`config.mk`:
```
export PLATFORM = asap7
export DESIGN_NAME = mem_port_arbiter_flat
export DESIGN_NICKNAME = d
export VERILOG_FILES = /design/src/rtl/mem_port_arbiter_if.sv /design/src/rtl/mem_port_arbiter.sv /design/src/flat_wrapper.sv
export SDC_FILE = /design/constraint.sdc
export NUM_CORES = 1
export LEC_CHECK = 0
export BUFFER_PORTS_ARGS = -buffer_cell BUFx2_ASAP7_75t_R
export CAP_MARGIN = 0
export CORE_ASPECT_RATIO = 1.25
export CORE_MARGIN = 1
export CORE_UTILIZATION = 40
export CORNER = TC
export CTS_CLUSTER_DIAMETER = 8
export DETAILED_ROUTE_END_ITERATION = 12
export PLACE_DENSITY = 0.76
export SYNTH_ARGS = -nofsm -noshare
export SYNTH_HDL_FRONTEND = slang
export SYNTH_SLANG_ARGS = --single-unit
```
`constraint.sdc`:
```
# times in ps, capacitances in fF
create_clock -name clk -period 570 [get_ports clk]
set_clock_uncertainty 5 [all_clocks]
set_input_delay 85.5 -clock clk [delete_from_list [all_inputs] [get_ports clk]]
set_output_delay 85.5 -clock clk [all_outputs]
set_load 2 [all_outputs]
```
`src/rtl/mem_port_arbiter_if.sv`:
```
// Bundle of requester-side and memory-bus signals for mem_port_arbiter.
// master: the arbiter itself; slave: the requesters plus the memory bus it drives.
interface mem_port_arbiter_if;
    logic        fetch_req;
    logic [31:0] fetch_addr;
    logic [31:0] fetch_rdata;
    logic        fetch_done;
    logic        data_req;
    logic        data_we;
    logic [31:0] data_addr;
    logic [31:0] data_wdata;
    logic [3:0]  data_byteen;
    logic [31:0] data_rdata;
    logic        data_done;
    logic [31:0] mem_address;
    logic        mem_read;
    logic        mem_write;
    logic [31:0] mem_writedata;
    logic [3:0]  mem_byteenable;
    logic [31:0] mem_readdata;
    logic        mem_waitrequest;
    logic        busy;
    logic        error;

    modport master (
        input  fetch_req, fetch_addr, data_req, data_we, data_addr, data_wdata,
               data_byteen, mem_readdata, mem_waitrequest,
        output fetch_rdata, fetch_done, data_rdata, data_done, mem_address,
               mem_read, mem_write, mem_writedata, mem_byteenable, busy, error
    );

    modport slave (
        output fetch_req, fetch_addr, data_req, data_we, data_addr, data_wdata,
               data_byteen, mem_readdata, mem_waitrequest,
        input  fetch_rdata, fetch_done, data_rdata, data_done, mem_address,
               mem_read, mem_write, mem_writedata, mem_byteenable, busy, error
    );
endinterface

```
`src/rtl/mem_port_arbiter.sv`:
```
// Shares one memory bus between the fetch port and the data port, round-robin on contention.
// Optional bus wait-state watchdog enabled by defining MEM_TIMEOUT_EN.
module mem_port_arbiter #(
    parameter bit          FETCH_FIRST    = 1'b0,
    parameter int unsigned TIMEOUT_CYCLES = 255
) (
    input  logic               clk,
    input  logic               reset,
    mem_port_arbiter_if.master bus
);

    typedef enum logic [1:0] {
        ST_IDLE      = 2'd0,
        ST_BUS_FETCH = 2'd1,
        ST_BUS_DATA  = 2'd2,
        ST_RESP      = 2'd3
    } state_t;

    state_t      state_r, next_state_s;
    logic        prio_fetch_r, prio_fetch_s;
    logic [31:0] mem_address_r, mem_address_s;
    logic        mem_read_r, mem_read_s;
    logic        mem_write_r, mem_write_s;
    logic [31:0] mem_writedata_r, mem_writedata_s;
    logic [3:0]  mem_byteenable_r, mem_byteenable_s;
    logic [31:0] fetch_rdata_r, fetch_rdata_s;
    logic [31:0] data_rdata_r, data_rdata_s;
    logic        fetch_done_r, fetch_done_s;
    logic        data_done_r, data_done_s;
    logic        busy_r, busy_s;
    logic        error_r, error_s;

`ifdef MEM_TIMEOUT_EN
    localparam logic [15:0] TMO_LAST_C = 16'(TIMEOUT_CYCLES - 32'd1);
    logic [15:0] tmo_cnt_r, tmo_cnt_s;
`endif

    if ((TIMEOUT_CYCLES < 32'd1) || (TIMEOUT_CYCLES > 32'd65535)) begin : g_bad_timeout
        $error("mem_port_arbiter: TIMEOUT_CYCLES must be within 1..65535");
    end

    // The bus is word addressed; the byte offset is carried by the byte enables.
    function automatic logic [31:0] word_align(input logic [31:0] addr);
        return addr & 32'hFFFF_FFFC;
    endfunction

    // Next-state, arbitration and next values of every registered output.
    always_comb begin
        next_state_s     = state_r;
        prio_fetch_s     = prio_fetch_r;
        mem_address_s    = mem_address_r;
        mem_read_s       = mem_read_r;
        mem_write_s      = mem_write_r;
        mem_writedata_s  = mem_writedata_r;
        mem_byteenable_s = mem_byteenable_r;
        fetch_rdata_s    = fetch_rdata_r;
        data_rdata_s     = data_rdata_r;
        fetch_done_s     = 1'b0;
        data_done_s      = 1'b0;
        error_s          = error_r;
`ifdef MEM_TIMEOUT_EN
        tmo_cnt_s        = tmo_cnt_r;
`endif
        case (state_r)
            ST_IDLE: begin
`ifdef MEM_TIMEOUT_EN
                tmo_cnt_s = 16'd0;
`endif
                if (bus.fetch_req && (!bus.data_req || prio_fetch_r)) begin
                    next_state_s     = ST_BUS_FETCH;
                    mem_address_s    = word_align(bus.fetch_addr);
                    mem_read_s       = 1'b1;
                    mem_write_s      = 1'b0;
                    mem_writedata_s  = 32'h0000_0000;
                    mem_byteenable_s = 4'b1111;
                    prio_fetch_s     = bus.data_req ? 1'b0 : prio_fetch_r;
                end else if (bus.data_req) begin
                    next_state_s     = ST_BUS_DATA;
                    mem_address_s    = word_align(bus.data_addr);
                    mem_read_s       = ~bus.data_we;
                    mem_write_s      = bus.data_we;
                    mem_writedata_s  = bus.data_wdata;
                    mem_byteenable_s = bus.data_byteen;
                    prio_fetch_s     = bus.fetch_req ? 1'b1 : prio_fetch_r;
                end else begin
                    next_state_s = ST_IDLE;
                end
            end
            ST_BUS_FETCH, ST_BUS_DATA: begin
                if (!bus.mem_waitrequest) begin
                    next_state_s = ST_RESP;
                    mem_read_s   = 1'b0;
                    mem_write_s  = 1'b0;
                    if (state_r == ST_BUS_FETCH) begin
                        fetch_rdata_s = bus.mem_readdata;
                        fetch_done_s  = 1'b1;
                    end else begin
                        data_done_s  = 1'b1;
                        data_rdata_s = mem_read_r ? bus.mem_readdata : data_rdata_r;
                    end
`ifdef MEM_TIMEOUT_EN
                end else if (tmo_cnt_r == TMO_LAST_C) begin
                    // Abandon the stalled cycle but still hand the requester a done pulse.
                    next_state_s = ST_RESP;
                    mem_read_s   = 1'b0;
                    mem_write_s  = 1'b0;
                    error_s      = 1'b1;
                    if (state_r == ST_BUS_FETCH) begin
                        fetch_rdata_s = 32'h0000_0000;
                        fetch_done_s  = 1'b1;
                    end else begin
                        data_done_s  = 1'b1;
                        data_rdata_s = mem_read_r ? 32'h0000_0000 : data_rdata_r;
                    end
                end else begin
                    tmo_cnt_s = tmo_cnt_r + 16'd1;
                end
`else
                end else begin
                    next_state_s = state_r;
                end
`endif
            end
            ST_RESP: begin
                next_state_s = ST_IDLE;
            end
            default: begin
                next_state_s = ST_IDLE;
            end
        endcase
        busy_s = (next_state_s != ST_IDLE);
    end

    // State and output registers; reset abandons any bus cycle at once.
    always_ff @(posedge clk or posedge reset) begin
        if (reset) begin
            state_r          <= ST_IDLE;
            prio_fetch_r     <= FETCH_FIRST;
            mem_address_r    <= 32'h0000_0000;
            mem_read_r       <= 1'b0;
            mem_write_r      <= 1'b0;
            mem_writedata_r  <= 32'h0000_0000;
            mem_byteenable_r <= 4'b0000;
            fetch_rdata_r    <= 32'h0000_0000;
            data_rdata_r     <= 32'h0000_0000;
            fetch_done_r     <= 1'b0;
            data_done_r      <= 1'b0;
            busy_r           <= 1'b0;
            error_r          <= 1'b0;
        end else begin
            state_r          <= next_state_s;
            prio_fetch_r     <= prio_fetch_s;
            mem_address_r    <= mem_address_s;
            mem_read_r       <= mem_read_s;
            mem_write_r      <= mem_write_s;
            mem_writedata_r  <= mem_writedata_s;
            mem_byteenable_r <= mem_byteenable_s;
            fetch_rdata_r    <= fetch_rdata_s;
            data_rdata_r     <= data_rdata_s;
            fetch_done_r     <= fetch_done_s;
            data_done_r      <= data_done_s;
            busy_r           <= busy_s;
            error_r          <= error_s;
        end
    end

`ifdef MEM_TIMEOUT_EN
    // Wait-state counter for the watchdog.
    always_ff @(posedge clk or posedge reset) begin
        if (reset) begin
            tmo_cnt_r <= 16'd0;
        end else begin
            tmo_cnt_r <= tmo_cnt_s;
        end
    end
`endif

    assign bus.mem_address    = mem_address_r;
    assign bus.mem_read       = mem_read_r;
    assign bus.mem_write      = mem_write_r;
    assign bus.mem_writedata  = mem_writedata_r;
    assign bus.mem_byteenable = mem_byteenable_r;
    assign bus.fetch_rdata    = fetch_rdata_r;
    assign bus.data_rdata     = data_rdata_r;
    assign bus.fetch_done     = fetch_done_r;
    assign bus.data_done      = data_done_r;
    assign bus.busy           = busy_r;
    assign bus.error          = error_r;

endmodule

```
`src/flat_wrapper.sv`:
```
// flat-port wrapper written by rule: the top's interface ports become plain ports
module mem_port_arbiter_flat 
#(
    parameter bit          FETCH_FIRST    = 1'b0,
    parameter int unsigned TIMEOUT_CYCLES = 255
)
  (clk, reset, bus_fetch_req, bus_fetch_addr, bus_data_req, bus_data_we, bus_data_addr, bus_data_wdata, bus_data_byteen, bus_mem_readdata, bus_mem_waitrequest, bus_fetch_rdata, bus_fetch_done, bus_data_rdata, bus_data_done, bus_mem_address, bus_mem_read, bus_mem_write, bus_mem_writedata, bus_mem_byteenable, bus_busy, bus_error);
  mem_port_arbiter_if bus_i ();
  input  logic clk;
  input  logic reset;
  input wire logic [$bits(bus_i.fetch_req)-1:0] bus_fetch_req;
  input wire logic [$bits(bus_i.fetch_addr)-1:0] bus_fetch_addr;
  input wire logic [$bits(bus_i.data_req)-1:0] bus_data_req;
  input wire logic [$bits(bus_i.data_we)-1:0] bus_data_we;
  input wire logic [$bits(bus_i.data_addr)-1:0] bus_data_addr;
  input wire logic [$bits(bus_i.data_wdata)-1:0] bus_data_wdata;
  input wire logic [$bits(bus_i.data_byteen)-1:0] bus_data_byteen;
  input wire logic [$bits(bus_i.mem_readdata)-1:0] bus_mem_readdata;
  input wire logic [$bits(bus_i.mem_waitrequest)-1:0] bus_mem_waitrequest;
  output wire logic [$bits(bus_i.fetch_rdata)-1:0] bus_fetch_rdata;
  output wire logic [$bits(bus_i.fetch_done)-1:0] bus_fetch_done;
  output wire logic [$bits(bus_i.data_rdata)-1:0] bus_data_rdata;
  output wire logic [$bits(bus_i.data_done)-1:0] bus_data_done;
  output wire logic [$bits(bus_i.mem_address)-1:0] bus_mem_address;
  output wire logic [$bits(bus_i.mem_read)-1:0] bus_mem_read;
  output wire logic [$bits(bus_i.mem_write)-1:0] bus_mem_write;
  output wire logic [$bits(bus_i.mem_writedata)-1:0] bus_mem_writedata;
  output wire logic [$bits(bus_i.mem_byteenable)-1:0] bus_mem_byteenable;
  output wire logic [$bits(bus_i.busy)-1:0] bus_busy;
  output wire logic [$bits(bus_i.error)-1:0] bus_error;
  assign bus_i.fetch_req = bus_fetch_req;
  assign bus_i.fetch_addr = bus_fetch_addr;
  assign bus_i.data_req = bus_data_req;
  assign bus_i.data_we = bus_data_we;
  assign bus_i.data_addr = bus_data_addr;
  assign bus_i.data_wdata = bus_data_wdata;
  assign bus_i.data_byteen = bus_data_byteen;
  assign bus_i.mem_readdata = bus_mem_readdata;
  assign bus_i.mem_waitrequest = bus_mem_waitrequest;
  assign bus_fetch_rdata = bus_i.fetch_rdata;
  assign bus_fetch_done = bus_i.fetch_done;
  assign bus_data_rdata = bus_i.data_rdata;
  assign bus_data_done = bus_i.data_done;
  assign bus_mem_address = bus_i.mem_address;
  assign bus_mem_read = bus_i.mem_read;
  assign bus_mem_write = bus_i.mem_write;
  assign bus_mem_writedata = bus_i.mem_writedata;
  assign bus_mem_byteenable = bus_i.mem_byteenable;
  assign bus_busy = bus_i.busy;
  assign bus_error = bus_i.error;
  mem_port_arbiter #(.FETCH_FIRST(FETCH_FIRST), .TIMEOUT_CYCLES(TIMEOUT_CYCLES)) u_core (.clk(clk), .reset(reset), .bus(bus_i));
endmodule
```
==> out/metrics.yaml, run 1 <==
timing:
  finalSetupTns_ps: 0
  rsz0062_at_grt: "no"
  max_slew_margin: 0.1148
  report.final.slew_viol_count: 0
  hold_viol: 0
  max_freq_mhz: 2478
  fin_crit_sh: 0.7080
  whs_ps: 15.03
  finalCriticalPeriod_ps: 403.6
  worst_pin_slew_ps: 283.3
  finalSetupViolations: 0
worst_setup_path:
  path_class: "reg -> reg"
  start_kind: "flop"
  path_cells: "INVx1 -> BUFx3 -> AND4x1 -> OA21x2"
  cp.required_ps: 628
  cp_top_family: "simple AND/OR/NAND/NOR gates"
  cpPeakStageDelay_ps: 143
  worst_path_max_delay_cell: "AND4x1"
  cp-end-kind: "flop"
  critPathArrivalTime_ps: 461
  path_buf_inv: 2
  critPathMaxFanout: 36
logic_synthesis:
  yosysSeqAreaShare: 0.5294
  yosysTopAreaCell: "DFFASRHQNx1"
  synth_cell_types: 30
  syn-cell-area_um2: 98.82
  syn_inst: 656
  avgSynthCellArea_um2: 0.1506
  yosysWarnings: 1
  synth_flop_cell: "DFFASRHQNx1"
  ys_top_cells_by_area: "DFFASRHQNx1 (53%), OA21x2 (9.9%), INVx1 (6.3%)"
  yosysTopAreaCellShare: 0.5294
  synth-async-reset-ratio: 1.000
  synth-seq-cells: 138
die:
  die_h_um: 19.57
  core_area_um2: 241.7
  die_x_um: 16.06
  dieArea_um2: 314.3
  io_pins: 276
  initial_core_util: 0.4089
  fp-row-count: 64
placement:
  place.port_buffers: 268
  routabilityCongestion: 0.5606
  dp_hpwl_um: 1755
cts:
  insertion_delay_ps: 85
  htree_levels: 4
  clockBufferDepth: 2
  cts_buffers: 17
  cts_tree: "built"
  clkSlewWorstSetupHoldPaths_ps: 16
  ctsResizeCount: 0
  cts_setup_buffers: 0
  holdBufCountCts: 0
  root_buffer: "BUFx4"
  clock-sinks: 138
power:
  finalPower_uw: 1554
  p_per_area_nw_per_um2: 12010
  vdd_drop_max_v: 0.003474
  p_leak_uw: 0.08426
min_path:
  min_path_type: "in -> reg"
global_routing:
  grt_pass1_vias: 7284
  grt_pass1_wl_um: 3881
  grt_start_max_net_pins: 102
  grt_overflow: 0
  track_usage: 0.09654
status:
  status: "completed"
final_layout:
  regArea_um2: 52.31
  drive_gt1_frac: 0.4545
  final_util: 0.5352
  diodes: 0
  num-fill-cells: 1284
  multi_input_area_um2: 34.92
  syn2layout_area_growth_pct: 30.88
  fin_nets: 1169
route:
  drtIter0Drc: 211
  drcViolationCount: 0
  wl_per_cell_um: 2.153
  routed_wl_um: 2521
  dr.pass1.iters: 3
  ant_nets: 0
  via_count: 7887
  via_per_inst: 6.735
flow_run:
  maxCapViolations: 0
-- state kept, by name, indices dropped and copies added, names as in the netlist --
| register | count |
|---|---|
| u_core.bus.busy | 1 |
| u_core.prio_fetch_r | 1 |
| u_core.bus.mem_byteenable | 4 |
| u_core.bus.mem_address | 30 |
| u_core.bus.mem_write | 1 |
| u_core.bus.data_rdata | 32 |
| u_core.bus.fetch_rdata | 32 |
| u_core.bus.mem_writedata | 32 |
| u_core.state_r | 2 |
| u_core.bus.mem_read | 1 |
| u_core.bus.fetch_done | 1 |
| u_core.bus.data_done | 1 |
-- per-layer routing --
layer  vias to the layer above  global-route usage  routed length (um)
M1                        2817                   -                   -
M2                        4266              0.2077                 842
M3                         615              0.1832                1173
M4                         189             0.03656                 305
M5                           0             0.05042                 200
M6                           0                   0                   0
M7                           -                   0                   0
-- cells in the final DEF, fill, tap and decap left out, drive strengths merged --
cell       count
AO22          33
NAND3          1
NOR2           2
AND2           2
XNOR2          1
AND3           2
OR4           32
OR2            1
OAI21         32
CKINVDC        1
NAND2         31
AOI22          4
DFFASRHQN    138
AO21           3
TIEHI        138
TIELO          3
OA211          3
XOR2           1
OR3            1
OA21          96
AND4           2
BUF          300
INV          154
OR5           32
OA22          30
-- where the power goes --
group | switching (uW) | total (uW) | internal, uW
Clock | 125 | 278 | 153
Combinational | 405 | 742 | 337
Sequential | 44.2 | 533 | 489
Total | 575 | 1550 | 979
-- cells by family after synthesis --
group | synth area share
AOI/OAI and AO/OA | 0.2411
and+or+nand+nor | 0.1090
other | 0.0008852
buffers and inverters | 0.1164
DFF | 0.5294
xor gates and xnor gates | 0.003246
-- final timing paths --
check	startpoint	slack [ps]	end	cells past startpoint
min in group asynchronous	reset	40	u_core.bus.mem_writedata[10]	2
worst min-delay path	bus_data_wdata[4]	15	u_core.bus.mem_writedata[4]	2
worst max register to register	u_core.state_r[1]	166	u_core.bus.data_rdata[23]	4
worst min register to register	u_core.bus.mem_byteenable[3]	52	u_core.bus.mem_byteenable[3]	1
worst max-delay path	u_core.state_r[1]	166	u_core.bus.data_rdata[23]	4
max in group asynchronous	reset	357	u_core.bus.data_rdata[0]	3
-- stage by stage --
| step | instances | area, um^2 | worst slack (ps) |
|---|---|---|---|
| 6_report | 1171 | 129.3 | 166.4 |
| 5_1_grt | 1171 | 129.3 | 151.7 |
| 4_1_cts | 1171 | 129.3 | 169.7 |
| 3_5_place_dp | 1140 | 124.1 | 170.8 |
| 3_3_place_gp | 1140 | 124.1 | 171.9 |
| 2_1_floorplan | 795 | 104.9 | 106.7 |
-- area by class of cell --
cell class                      instances  share of cell area
Sequential cell                       138              0.4045
Multi-Input combinational cell        309              0.2700
Timing Repair Buffer                  280              0.1596
Inverter                              144             0.04915
Tie cell                              141             0.04768
Clock buffer                           20             0.03055
Tap cell                              128             0.02886
Clock inverter                         11            0.009695
-- cells in the mapped netlist, types with 2 or more instances --
cell type	instances
BUFx3	5
AO22x2	27
AO21x1	3
DFFASRHQNx1	138
AO22x1	6
AND4x1	2
INVx1	143
NOR2x1	2
BUFx6f	3
OAI21x1	32
AND3x1	2
AND2x2	2
NAND2x1	31
OA21x2	96
BUFx4f	4
OR4x1	32
BUFx2	48
OR5x1	32
OA22x2	30
OA211x2	3
AOI22x1	4
BUFx5	3
No activity file was read; power rests on OpenSTA's default activity.
==> inputs of run 2 (changes only) <==
--- a/config.mk
+++ b/config.mk
@@ -13,7 +13,7 @@
 export CORNER = TC
 export CTS_CLUSTER_DIAMETER = 8
 export DETAILED_ROUTE_END_ITERATION = 12
-export PLACE_DENSITY = 0.76
+export PLACE_DENSITY = 0.78
 export SYNTH_ARGS = -nofsm -noshare
 export SYNTH_HDL_FRONTEND = slang
 export SYNTH_SLANG_ARGS = --single-unit
==> constraint.sdc (replaced) <==
# times in ps, capacitances in fF
create_clock -name clk -period 365 [get_ports clk]
set_clock_uncertainty 5 [all_clocks]
set_input_delay 54.75 -clock clk [delete_from_list [all_inputs] [get_ports clk]]
set_output_delay 54.75 -clock clk [all_outputs]
set_load 2 [all_outputs]
==> out/metrics.yaml, run 2 (synthesis gave the netlist of run 1 again) <==
status:
  status: "completed"  # unchanged
cts:
  htree_levels: 4  # unchanged
  root_buffer: "BUFx4"  # unchanged
  clockBufferDepth: 2  # unchanged
  clkSlewWorstSetupHoldPaths_ps: 15  # was 16 ps
  cts_buffers: 17  # unchanged
  cts_tree: "built"  # unchanged
  cts_setup_buffers: 0  # unchanged
  insertion_delay_ps: 84  # was 85 ps
  clock-sinks: 138  # unchanged
  ctsResizeCount: 0  # unchanged
timing:
  finalSetupViolations: 0  # unchanged
  rsz0062_at_grt: "no"  # unchanged
  worst_pin_slew_ps: 183.6  # was 283.3 ps
  max_freq_mhz: 3110  # was 2478 MHz
  fin_ws_ps: 43.50  # was 166.4 ps
  hold_viol: 0  # unchanged
  finalSetupTns_ps: 0  # unchanged
  fin_crit_sh: 0.8808  # was 0.7080
  finalCriticalPeriod_ps: 321.5  # was 403.6 ps
  max_slew_margin: 0.4262  # was 0.1148
  report.final.slew_viol_count: 0  # unchanged
worst_setup_path:
  crit_top_cell: "OA211x2"
  critPathArrivalTime_ps: 391  # was 461 ps
  path_class: "reg -> reg"  # unchanged
  cpPeakStageDelay_ps: 101  # was 143 ps
  start_kind: "flop"  # unchanged
  timing.reg2reg.setup_slack_ps: 44  # was 166 ps
  cp.required_ps: 435  # was 628 ps
  cp_top_family: "compound AO/OA/AOI/OAI gates"  # was simple AND/OR/NAND/NOR gates
  path_cells: "OA211x2 -> BUFx6f -> OA211x2 -> AO21x1"  # was INVx1 -> BUFx3 -> AND4x1 -> OA21x2
  critPathMaxFanout: 64  # was 36
  crit_path_start: "u_core.state_r[0]"  # was u_core.state_r[1]
  r2r_start: "u_core.state_r[0]"  # was u_core.state_r[1]
  worst_path_max_delay_cell: "DFFASRHQNx1"  # was AND4x1
  path_buf_inv: 1  # was 2
  cp-end-kind: "flop"  # unchanged
final_layout:
  stdcell_count: 1272  # was 1171
  num-fill-cells: 1169  # was 1284
  final_common_cell: "BUFx2"  # unchanged
  diodes: 0  # unchanged
  final_util: 0.5668  # was 0.5352
  post-route-cell-area_um2: 137.0  # was 129.3 um^2
  final_cell_mix: "BUFx2 (362), INVx1 (142), DFFASRHQNx1 (138), TIEHIx1 (138), OA21x2 (96)"  # was BUFx2 (268), INVx1 (142), DFFASRHQNx1 (138), TIEHIx1 (138), OA21x2 (96)
  syn2layout_area_growth_pct: 38.63  # was 30.88%
  fin_nets: 1270  # was 1169
  drive_gt1_frac: 0.5026  # was 0.4545
die:
  die_x_um: 16.06  # unchanged
  die_h_um: 19.57  # unchanged
  io_pins: 276  # unchanged
  fp-row-count: 64  # unchanged
  core_area_um2: 241.7  # unchanged
  dieArea_um2: 314.3  # unchanged
  initial_core_util: 0.4089  # unchanged
global_routing:
  grt_start_max_net_pins: 65  # was 102
  grt_pass1_vias: 7662  # was 7284
  grt_overflow: 0  # unchanged
  track_usage: 0.09982  # was 0.09654
  grt_pass1_wl_um: 4031  # was 3881 um
placement:
  dp_slack_ps: 44.50  # was 170.8 ps
  place_area_um2: 124.9  # was 124.1 um^2
  place.port_buffers: 268  # unchanged
  dp_hpwl_um: 1783  # was 1755 um
  routabilityCongestion: 0.5708  # was 0.5606
  placedCellCount: 1147  # was 1140
route:
  wl_per_cell_um: 2.086  # was 2.153 um
  drcViolationCount: 0  # unchanged
  ant_nets: 0  # unchanged
  drtIter0Drc: 230  # was 211
  via_count: 8273  # was 7887
  via_per_inst: 6.504  # was 6.735
  routed_wl_um: 2653  # was 2521 um
  dr.pass1.iters: 3  # unchanged
min_path:
  min_path_type: "in -> reg"  # unchanged
  worstHoldStart: "bus_mem_waitrequest"  # was bus_data_wdata[4]
power:
  p_per_area_nw_per_um2: 17990  # was 12010 nW/um^2
  p_leak_uw: 0.09196  # was 0.08426 uW
  vdd_drop_max_v: 0.004513  # was 0.003474 V
flow_run:
  maxCapViolations: 0  # unchanged
[run 2: area by class of cell]
cell class | instances | area, um^2 | area share
inverters | 144 | 6.357 | 0.04640
clock inverters | 11 | 1.239 | 0.009046
well taps | 128 | 3.732 | 0.02725
repair buffers | 381 | 28.29 | 0.2065
tie cells | 141 | 6.167 | 0.04502
multi-input cells | 309 | 34.92 | 0.2549
flip-flops and latches | 138 | 52.31 | 0.3819
clock buffers | 20 | 3.980 | 0.02905
[run 2: final timing paths]
| path | to | cells after the start |
|---|---|---|
| worst max register to register | u_core.bus.mem_write | 4 |
| min in group asynchronous | u_core.bus.mem_writedata[26] | 3 |
| worst min register to register | u_core.bus.mem_byteenable[0] | 1 |
| max in group asynchronous | u_core.bus.fetch_rdata[7] | 4 |
| worst max-delay path | u_core.bus.mem_write | 4 |
| worst min-delay path | u_core.bus.data_done | 3 |
[run 2: per-layer routing]
metal  routed length [um]  global-route usage  vias up
M1                      -                   -     3019
M2                    857              0.2113     4413
M3                   1325              0.2012      656
M4                    298             0.03569      185
M5                    172             0.04223        0
M6                      0                   0        0
M7                      0                   0        -
[run 2: stage by stage]
step / power [uW] / hold WS (ps)
after floorplan: 1688 / 50.19
after global placement: 2001 / 51.98
after detailed placement: 2011 / 52.79
after CTS: 2458 / 0.02524
after global routing: 2547 / 0.04381
final: 2465 / 4.714
[run 2: tightest hold or removal path, stage by stage]
cell and delay (ps):
BUFx2 15, INVx1 13, AND3x1 23
[run 2: timing repair]
item | 4_1_cts | 5_1_grt
endpoints found under the setup margin | 0 | 0
hold endpoints to repair | 63 | 33
hold buffers | 61 | 33
[run 2: report_power, final]
| group | switching [uW] | leakage (uW) | internal [uW] | total, uW |
|---|---|---|---|---|
| logic | 643 | 0.0599 | 550 | 1190 |
| registers | 72.6 | 0.0248 | 764 | 836 |
| clock network | 194 | 0.00719 | 241 | 435 |
| total | 910 | 0.0920 | 1550 | 2460 |
==> inputs of run 3 (changes only) <==
--- a/config.mk
+++ b/config.mk
@@ -9,11 +9,11 @@
 export CAP_MARGIN = 0
 export CORE_ASPECT_RATIO = 1.25
 export CORE_MARGIN = 1
-export CORE_UTILIZATION = 40
+export CORE_UTILIZATION = 30
 export CORNER = TC
 export CTS_CLUSTER_DIAMETER = 8
 export DETAILED_ROUTE_END_ITERATION = 12
-export PLACE_DENSITY = 0.78
+export PLACE_DENSITY = 0.65
 export SYNTH_ARGS = -nofsm -noshare
 export SYNTH_HDL_FRONTEND = slang
 export SYNTH_SLANG_ARGS = --single-unit
==> out/metrics.yaml, run 3 (synthesis gave the netlist of run 1 again) <==
global_routing:
  grt_pass1_wl_um: 4088  # was 4031 um
  track_usage: 0.08007  # was 0.09982
  grt_overflow: 0  # unchanged
  grt_start_max_net_pins: 65  # unchanged
  grt_pass1_vias: 7760  # was 7662
worst_setup_path:
  r2r_start: "u_core.state_r[0]"  # unchanged
  worst_path_max_delay_cell: "DFFASRHQNx1"  # unchanged
  path_buf_inv: 1  # unchanged
  critPathArrivalTime_ps: 390  # was 391 ps
  critPathMaxFanout: 64  # unchanged
  timing.reg2reg.setup_slack_ps: 51  # was 44 ps
  cp-end-kind: "flop"  # unchanged
  path_cells: "OA211x2 -> BUFx6f -> OA211x2 -> AO21x1"  # unchanged
  start_kind: "flop"  # unchanged
  path_class: "reg -> reg"  # unchanged
  cp_top_family: "compound AO/OA/AOI/OAI gates"  # unchanged
  cpPeakStageDelay_ps: 94  # was 101 ps
  reg2reg_to: "u_core.bus.mem_write"  # unchanged
  crit_top_cell: "OA211x2"  # unchanged
  cp.required_ps: 441  # was 435 ps
  r2r_cells: 4  # unchanged
power:
  switching_power_uw: 892.3  # was 910.0 uW
  power.share.sequential: 0.335  # was 0.339
  p_int_uw: 1592  # was 1555 uW
  switching_share: 0.3591  # was 0.3692
  p_clk_frac: 0.187  # was 0.177
  p_leak_uw: 0.09339  # was 0.09196 uW
  vdd_drop_max_v: 0.005688  # was 0.004513 V
  p_comb_frac: 0.477  # was 0.484
  p_per_area_nw_per_um2: 17910  # was 17990 nW/um^2
timing:
  finalSetupViolations: 0  # unchanged
  worst_pin_slew_ps: 180.4  # was 183.6 ps
  report.final.slew_viol_count: 0  # unchanged
  fin_crit_sh: 0.8613  # was 0.8808
  rsz0062_at_grt: "no"  # unchanged
  max_slew_margin: 0.4362  # was 0.4262
  finalSetupTns_ps: 0  # unchanged
  finalCriticalPeriod_ps: 314.4  # was 321.5 ps
  max_freq_mhz: 3181  # was 3110 MHz
  hold_viol: 0  # unchanged
route:
  drtIter0Drc: 207  # was 230
  via_count: 8273  # unchanged
  wl_per_cell_um: 2.062  # was 2.086 um
  ant_nets: 0  # unchanged
  via_per_inst: 6.339  # was 6.504
  routed_wl_um: 2691  # was 2653 um
  dr.pass1.iters: 3  # unchanged
  drcViolationCount: 0  # unchanged
final_layout:
  fin_nets: 1282  # was 1270
  drive_gt1_frac: 0.5082  # was 0.5026
  diodes: 0  # unchanged
  post-route-cell-area_um2: 138.7  # was 137.0 um^2
  final_common_cell: "BUFx2"  # unchanged
  final_cell_mix: "BUFx2 (374), INVx1 (142), DFFASRHQNx1 (138), TIEHIx1 (138), OA21x2 (96)"  # was BUFx2 (362), INVx1 (142), DFFASRHQNx1 (138), TIEHIx1 (138), OA21x2 (96)
  syn2layout_area_growth_pct: 40.35  # was 38.63%
flow_run:
  maxCapViolations: 0  # unchanged
die:
  die_h_um: 22.29  # was 19.57 um
  initial_core_util: 0.3053  # was 0.4089
  dieArea_um2: 406.4  # was 314.3 um^2
  core_area_um2: 323.7  # was 241.7 um^2
  fp-row-count: 74  # was 64
  io_pins: 276  # unchanged
  die_x_um: 18.23  # was 16.06 um
min_path:
  min_path_type: "in -> reg"  # unchanged
  worstHoldStart: "bus_fetch_addr[12]"  # was bus_mem_waitrequest
  min_path_cells: 4  # was 3
  hold-path-endpoint: "u_core.bus.mem_address[12]"  # was u_core.bus.data_done
cts:
  clock-sinks: 138  # unchanged
  clkSlewWorstSetupHoldPaths_ps: 16  # was 15 ps
  cts_tree: "built"  # unchanged
  root_buffer: "BUFx4"  # unchanged
  cts_buffers: 17  # unchanged
  htree_levels: 4  # unchanged
  clockBufferDepth: 2  # unchanged
  insertion_delay_ps: 85  # was 84 ps
placement:
  place.port_buffers: 268  # unchanged
  place_area_um2: 125.5  # was 124.9 um^2
  routabilityCongestion: 0.5570  # was 0.5708
  dp_hpwl_um: 1853  # was 1783 um
status:
  status: "completed"  # unchanged
run 3: cell types whose count changed in the layout (fill, tap and decap cells not counted), sizes merged:
cell,delta
CKINVDC,-1
INV,-3
BUF,+17
run 3: cell type report:
type / instances / area, um^2
clock buffer: 25 / 4.855
clock inverter: 7 / 0.6124
inverter: 144 / 6.357
fill: 1605 / 185.0
timing repair buffer: 393 / 29.16
multi-input combinational: 309 / 34.92
tap: 148 / 4.316
tie: 141 / 6.167
sequential: 138 / 52.31
run 3: what timing repair did:
item / CTS / global route
hold buffers: 101 / 5
hold endpoints to repair: 92 / 6
gates resized for setup: 0 / 0
setup buffers: 0 / 0
run 3: per-stage QoR:
step	hold slack, ps	total power (uW)	util	worst slack, ps	std cells
after global routing	0.4420	2574	0.4285	43.35	1305
after detailed placement	52.28	2014	0.3877	53.37	1167
after floorplan	50.19	1688	-	127.5	795
after CTS	0.2673	2498	0.4274	54.07	1300
after global placement	52.04	2005	0.3877	56.11	1167
final	6.981	2485	0.4285	50.62	1305
run 3: worst max path at each step:
stage | startpoint | to | slack (ps) | depth (start not counted)
after floorplan | reset | u_core.bus.busy | 128 | 1
after global placement | u_core.state_r[0] | u_core.bus.mem_write | 56 | 4
after detailed placement | u_core.state_r[0] | u_core.bus.mem_write | 53 | 4
after CTS | u_core.state_r[0] | u_core.bus.mem_write | 54 | 4
after global routing | u_core.state_r[0] | u_core.bus.mem_write | 43 | 4
final | u_core.state_r[0] | u_core.bus.mem_write | 51 | 4
run 3: worst register-to-register path, delay by kind of cell (launching register included):
kind | cells | stage delay [ps]
AO/OA/AOI/OAI | 3 | 165
buffers and inverters | 1 | 46
flip-flops | 1 | 94
run 3: power groups by stage:
stage               clock, uW  sequential (uW)  combinational (uW)
finish                    465              833                1190
global route              487              842                1240
CTS                       472              834                1190
detailed placement          0              844                1170
global placement            0              842                1160
floorplan                   0              835                 853
run 3: routing by layer:
layer	track usage	vias to the layer above	routed length, um	part of all wire
M5	0.04167	0	191	0.071
M6	0	0	0	0
M3	0.1605	558	1339	0.50
M1	-	3044	-	-
M7	0	-	0	0
M4	0.03033	196	252	0.094
M2	0.1610	4475	908	0.34
